[config.mk]
export PLATFORM = asap7
export DESIGN_NAME = calc_sequencer
export DESIGN_NICKNAME = d
export VERILOG_FILES = /design/src/rtl/calc_sequencer.sv
export SDC_FILE = /design/constraint.sdc
export NUM_CORES = 1
export LEC_CHECK = 0
export ABC_AREA = 1
export CORE_MARGIN = 1.5
export CORE_UTILIZATION = 64
export CORNER = BC
export CTS_BUF_LIST = BUFx4_ASAP7_75t_R
export CTS_CLUSTER_DIAMETER = 40
export DETAILED_ROUTE_END_ITERATION = 8
export DONT_BUFFER_PORTS = 1
export PLACE_DENSITY = 0.84
export SKIP_LAST_GASP = 1
export SLEW_MARGIN = 15
export SYNTH_ARGS = -nofsm -noshare
export SYNTH_HDL_FRONTEND = slang
export SYNTH_SLANG_ARGS = --single-unit
export TNS_END_PERCENT = 10
[constraint.sdc]
# times in ps, capacitances in fF
create_clock -name clk -period 310 [get_ports clk]
set_input_delay 15.5 -clock clk [delete_from_list [all_inputs] [get_ports clk]]
set_output_delay 15.5 -clock clk [all_outputs]
set_load 3 [all_outputs]
[src/rtl/calc_sequencer.sv]
// rtl/calc_sequencer.sv - keypad-driven add/subtract sequencer in front of an external ALU
//
// Purpose:
//   Collects up to three decimal digits for each of two operands from a
//   keypad, hands the pair to an external ALU, and shows the operands or
//   the result on a display register. Subtraction with A < B is refused
//   locally. An ALU that never answers is abandoned after 256 cycles.
//
// Ports:
//   clk         in   clock, rising edge
//   rst         in   asynchronous reset, active low
//   key_valid   in   one pulse per key press
//   key_code    in   0-9 digit, A add, B subtract, C clear, E equals, D/F ignored
//   alu_start   out  one-cycle request, first cycle of WAIT_ALU
//   alu_op      out  0 add, 1 subtract
//   op_a, op_b  out  binary operands, stable while WAIT_ALU
//   alu_done    in   one-cycle completion pulse
//   alu_result  in   result, valid with alu_done
//   disp_value  out  displayed value
//   busy        out  high in WAIT_ALU
//   err         out  high in ERROR
//   state       out  debug state code

module calc_sequencer (
  input  logic        clk,
  input  logic        rst,
  input  logic        key_valid,
  input  logic [3:0]  key_code,
  output logic        alu_start,
  output logic        alu_op,
  output logic [9:0]  op_a,
  output logic [9:0]  op_b,
  input  logic        alu_done,
  input  logic [13:0] alu_result,
  output logic [13:0] disp_value,
  output logic        busy,
  output logic        err,
  output logic [2:0]  state
);

  typedef enum logic [2:0] {
    ST_ENTER_A  = 3'd0,
    ST_ENTER_B  = 3'd1,
    ST_WAIT_ALU = 3'd2,
    ST_SHOW_RES = 3'd3,
    ST_ERROR    = 3'd4
  } state_t;

  state_t      state_q, state_d;
  logic [9:0]  a_q, a_d;
  logic [9:0]  b_q, b_d;
  logic [1:0]  a_cnt_q, a_cnt_d;
  logic [1:0]  b_cnt_q, b_cnt_d;
  logic        op_q, op_d;
  logic        alu_start_q, alu_start_d;
  logic [9:0]  op_a_q, op_a_d;
  logic [9:0]  op_b_q, op_b_d;
  logic [13:0] res_q, res_d;
  logic [7:0]  tmo_q, tmo_d;
  logic [13:0] disp_q, disp_d;
  logic        busy_q, busy_d;
  logic        err_q, err_d;

  logic key_live;
  logic is_digit;
  logic is_op;
  logic is_clr;
  logic is_eq;

  // v*10 + d; callers only append while fewer than 3 digits are held,
  // so the result never exceeds 999 and fits the operand width.
  function automatic logic [9:0] append_digit(input logic [9:0] v, input logic [3:0] d);
    return (v << 3) + (v << 1) + {6'd0, d};
  endfunction

  always_comb begin
    key_live = key_valid && (key_code != 4'hD) && (key_code != 4'hF);
    is_digit = key_live && (key_code <= 4'd9);
    is_op    = key_live && ((key_code == 4'hA) || (key_code == 4'hB));
    is_clr   = key_live && (key_code == 4'hC);
    is_eq    = key_live && (key_code == 4'hE);
  end

  always_comb begin
    state_d     = state_q;
    a_d         = a_q;
    b_d         = b_q;
    a_cnt_d     = a_cnt_q;
    b_cnt_d     = b_cnt_q;
    op_d        = op_q;
    alu_start_d = 1'b0;
    op_a_d      = op_a_q;
    op_b_d      = op_b_q;
    res_d       = res_q;
    tmo_d       = tmo_q;

    if (is_clr) begin
      // Clear has priority over everything, including an ALU answer
      // arriving in the same cycle.
      state_d = ST_ENTER_A;
      a_d     = 10'd0;
      b_d     = 10'd0;
      a_cnt_d = 2'd0;
      b_cnt_d = 2'd0;
      op_d    = 1'b0;
    end else begin
      case (state_q)
        ST_ENTER_A: begin
          if (is_digit) begin
            if (a_cnt_q != 2'd3) begin
              a_d     = append_digit(a_q, key_code);
              a_cnt_d = a_cnt_q + 2'd1;
            end
          end else if (is_op) begin
            op_d    = key_code[0];
            b_d     = 10'd0;
            b_cnt_d = 2'd0;
            state_d = ST_ENTER_B;
          end
        end

        ST_ENTER_B: begin
          if (is_digit) begin
            if (b_cnt_q != 2'd3) begin
              b_d     = append_digit(b_q, key_code);
              b_cnt_d = b_cnt_q + 2'd1;
            end
          end else if (is_op) begin
            // Operator can still be changed until B has a digit.
            if (b_cnt_q == 2'd0) begin
              op_d = key_code[0];
            end
          end else if (is_eq) begin
            if (op_q && (a_q < b_q)) begin
              state_d = ST_ERROR;
            end else begin
              state_d     = ST_WAIT_ALU;
              alu_start_d = 1'b1;
              op_a_d      = a_q;
              op_b_d      = b_q;
              tmo_d       = 8'd0;
            end
          end
        end

        ST_WAIT_ALU: begin
          // The start cycle itself counts, so a done coincident with
          // alu_start is taken here like any other.
          if (alu_done) begin
            res_d   = alu_result;
            state_d = ST_SHOW_RES;
          end else if (tmo_q == 8'hFF) begin
            state_d = ST_ERROR;
          end else begin
            tmo_d = tmo_q + 8'd1;
          end
        end

        ST_SHOW_RES, ST_ERROR: begin
          if (is_digit) begin
            a_d     = {6'd0, key_code};
            a_cnt_d = 2'd1;
            b_d     = 10'd0;
            b_cnt_d = 2'd0;
            op_d    = 1'b0;
            state_d = ST_ENTER_A;
          end
        end

        default: begin
          state_d = ST_ENTER_A;
        end
      endcase
    end

    // Display and status follow the next state so they change on the
    // same edge as the key that caused them.
    case (state_d)
      ST_ENTER_A:  disp_d = {4'd0, a_d};
      ST_ENTER_B:  disp_d = (b_cnt_d != 2'd0) ? {4'd0, b_d} : {4'd0, a_d};
      ST_WAIT_ALU: disp_d = {4'd0, a_d};
      ST_SHOW_RES: disp_d = res_d;
      default:     disp_d = 14'd0;
    endcase
    busy_d = (state_d == ST_WAIT_ALU);
    err_d  = (state_d == ST_ERROR);
  end

  always_ff @(posedge clk or negedge rst) begin
    if (!rst) begin
      state_q     <= ST_ENTER_A;
      a_q         <= 10'd0;
      b_q         <= 10'd0;
      a_cnt_q     <= 2'd0;
      b_cnt_q     <= 2'd0;
      op_q        <= 1'b0;
      alu_start_q <= 1'b0;
      op_a_q      <= 10'd0;
      op_b_q      <= 10'd0;
      res_q       <= 14'd0;
      tmo_q       <= 8'd0;
      disp_q      <= 14'd0;
      busy_q      <= 1'b0;
      err_q       <= 1'b0;
    end else begin
      state_q     <= state_d;
      a_q         <= a_d;
      b_q         <= b_d;
      a_cnt_q     <= a_cnt_d;
      b_cnt_q     <= b_cnt_d;
      op_q        <= op_d;
      alu_start_q <= alu_start_d;
      op_a_q      <= op_a_d;
      op_b_q      <= op_b_d;
      res_q       <= res_d;
      tmo_q       <= tmo_d;
      disp_q      <= disp_d;
      busy_q      <= busy_d;
      err_q       <= err_d;
    end
  end

  assign alu_start  = alu_start_q;
  assign alu_op     = op_q;
  assign op_a       = op_a_q;
  assign op_b       = op_b_q;
  assign disp_value = disp_q;
  assign busy       = busy_q;
  assign err        = err_q;
  assign state      = state_q;

endmodule
==> results.json <==
{
  "status": "completed",
  "max_slew_margin_pct": 32.1,
  "finalSetupViolCount": 0,
  "synth_common_cells": "118 x INVx1, 94 x NAND2x1, 88 x NOR2x1, 86 x DFFASRHQNx1, 52 x OAI21x1",
  "leakagePower_nw": 51.7,
  "crit_path_end_kind": "register",
  "grt_pass1_vias": 5864,
  "std_cell_rows": 43,
  "finalSetupTns_ps": 0,
  "cp_slowest_stage_delay_ps": 56,
  "grt_pass1_wl_um": 2840,
  "die-area_sq_um": 220,
  "crit_slowest_cell": "DFFASRHQNx1",
  "fill_cells": 720,
  "grt_use_total_pct": 9.79,
  "syn_area_per_cell_sq_um": 0.129,
  "final-hold-violation-count": 0,
  "critPathTopFamily": "simple AND/OR/NAND/NOR gates",
  "ys_async_sr_fraction_pct": 100,
  "rsz0062_at_grt": "no",
  "die-height_um": 14.8,
  "clock-root-buffer": "BUFx4",
  "tritoncts": "done",
  "hold_slack_ps": 1.85,
  "syn2layout_area_growth_pct": 11.1,
  "fp.dieW_um": 14.8,
  "via_per_inst": 6.62,
  "first_pass_iters": 4,
  "cts_setup_buffers": 0,
  "critPathRequiredTime_ps": 344,
  "cts_made_buffers": 9,
  "max_cap_viol_count": 0,
  "antenna_cells": 0,
  "worstSetupStartpointType": "register",
  "yosysWarnings": 1,
  "r2r-start": "state[0]$_DFF_PN0_",
  "crit_start": "state[0]$_DFF_PN0_",
  "wl_m4_um": 178,
  "regArea_sq_um": 32.6,
  "clock_sinks": 86,
  "synth_seq_cells": 86,
  "max_freq_mhz": 3420,
  "post-route-min-period_ps": 292,
  "finalCritPeriodShare_pct": 94.3,
  "cp_cell_sequence": "INVx2 -> AND3x2 -> INVx1 -> OA21x2 -> AOI21x1 -> INVx3 -> NAND2x2 -> NAND2x1 -> OAI21x1",
  "m3WireLength_um": 925,
  "gp_congestion": 0.570,
  "drt-total-wl_um": 1740,
  "finalClockSkew_ps": 3.38,
  "clk_latency_ps": 48,
  "cts_max_level": 3,
  "port_buffers": 0,
  "yosys.area.top_type_share_pct": 36.3,
  "ys_seq_area_share_pct": 36.3,
  "path_class": "reg2reg",
  "synthCells": 698,
  "hpwl_um": 1330,
  "wl_m2_um": 581,
  "multi_input_area_sq_um": 48.9,
  "nNetsFinal": 853,
  "worst_pin_slew_ps": 217,
  "power_density_mw_per_mm2": 28700,
  "synth-main-ff-cell": "DFFASRHQNx1",
  "synth.area.top_cells": "DFFASRHQNx1 36%, NAND2x1 9.2%, NOR2x1 8.6%",
  "holdBufCountCts": 49,
  "synth.largest_area_cell": "DFFASRHQNx1",
  "layout-drive-gt1-share_pct": 22.4,
  "clk_path_buf_depth": 2,
  "grt-ovfl-total": 0,
  "drcViolationCount": 0,
  "min_path_type": "in2async",
  "peakVddDrop_mv": 9.84,
  "num_io_pins": 63,
  "slew_violations": 0,
  "synth.cell_area_sq_um": 89.8,
  "wl_per_cell_um": 1.89,
  "core_area_sq_um": 137,
  "worst-path-buf-inv": 3,
  "routed-via-count": 6088,
  "start_util_pct": 65.4,
  "arrival_ps": 326,
  "antenna_left": 0,
  "dr.first_iter.drc_count": 186,
  "total_power_mw": 2.86,
  "grt_start_max_net_pins": 87,
  "cp_max_fo": 17,
  "ys_types": 40,
  "synth_most_common_cell": "INVx1",
  "clk_pin_slew_worst_paths_ps": 19
}
-- stage by stage --
step | instance area [sq um] | setup slack (ps) | instances | util, %
after global routing | 99.7 | 7.66 | 919 | 72.6
after floorplan | 93.5 | 44.9 | 783 | -
after global placement | 94.6 | 31.3 | 855 | 68.9
final | 99.7 | 17.6 | 919 | 72.6
after detailed placement | 94.6 | 25.3 | 855 | 68.9
after CTS | 99.7 | 22.6 | 919 | 72.6
-- power breakdown --
| group | total, mW | internal [mW] | switching, mW | leakage (nW) |
|---|---|---|---|---|
| clock | 0.225 | 0.0887 | 0.136 | 0.968 |
| sequential | 0.768 | 0.614 | 0.153 | 9.58 |
| combinational | 1.87 | 0.770 | 1.10 | 41.2 |
| total | 2.86 | 1.47 | 1.39 | 51.7 |
-- cells by family (layout without fill, tap and decap cells) --
logic type / after synthesis / count (layout) / share of synthesized area [%]
buffers and inverters: 153 / 203 / 9.22
adder cells (fa/ha/maj): 3 / 3 / 0.601
AND/OR/NAND/NOR: 244 / 244 / 25.9
other: 1 / 86 / 0.0487
AO/OA/AOI/OAI: 168 / 168 / 20.2
XOR/XNOR: 43 / 43 / 7.68
flip-flops: 86 / 86 / 36.3
-- final timing paths --
kind / to / slack [ps] / depth (start not counted)
hold / removal: op_b[6]$_DFFE_PN0P_ / 2 / 3
hold reg to reg: op_a[8]$_DFFE_PN0P_ / 53 / 2
max in group asynchronous: a_q[8]$_DFF_PN0_ / 242 / 3
setup reg to reg: tmo_q[5]$_DFFE_PN0P_ / 18 / 9
min in group clk: res_q[2]$_DFF_PN0_ / 3 / 5
setup / recovery: tmo_q[5]$_DFFE_PN0P_ / 18 / 9
-- area by class of cell --
class                   count  area share, %
repair buffers             60           4.81
well taps                  86           2.51
clock buffers              11           1.13
clock inverters             4          0.234
flip-flops and latches     86           32.7
multi-input cells         458           49.0
tie cells                  86           3.77
inverters                 128           5.86
-- flip-flops by register name, summed over array words and instances (netlist names), 8 cells and up --
register    count
res_q          14
b_q            10
op_b           10
a_q            10
disp_value     14
tmo_q           8
op_a           10
-- routing by layer --
layer / part of all wire, % / vias to the layer above / track usage, %
M2: 33 / 3326 / 20.5
M5: 3.2 / 0 / 2.89
M7: 0 / - / 0
M4: 10 / 57 / 2.33
M3: 53 / 371 / 21.6
M1: - / 2334 / -
M6: 0 / 0 / 0
-- worst register-to-register path: stages (launching register included) --
cell	delay, ps
DFFASRHQNx1	56
INVx2	22
AND3x2	33
INVx1	19
OA21x2	22
AOI21x1	30
INVx3	23
NAND2x2	44
NAND2x1	20
OAI21x1	8
-- layout by cell type, fill, tap and decap left out, types with 9 or more instances in the layout --
cell type and n:
AND2x2 16, AND3x1 10, AO21x1 46, AOI21x1 36, BUFx2 47, BUFx3 10
BUFx4 11, DFFASRHQNx1 86, INVx1 118, INVx2 12, NAND2x1 94, NAND3x1 10
NOR2x1 88, OA21x2 22, OAI21x1 52, TIEHIx1 86, XNOR2x2 9, XOR2x2 34
No activity file was read; power rests on OpenSTA's default activity.
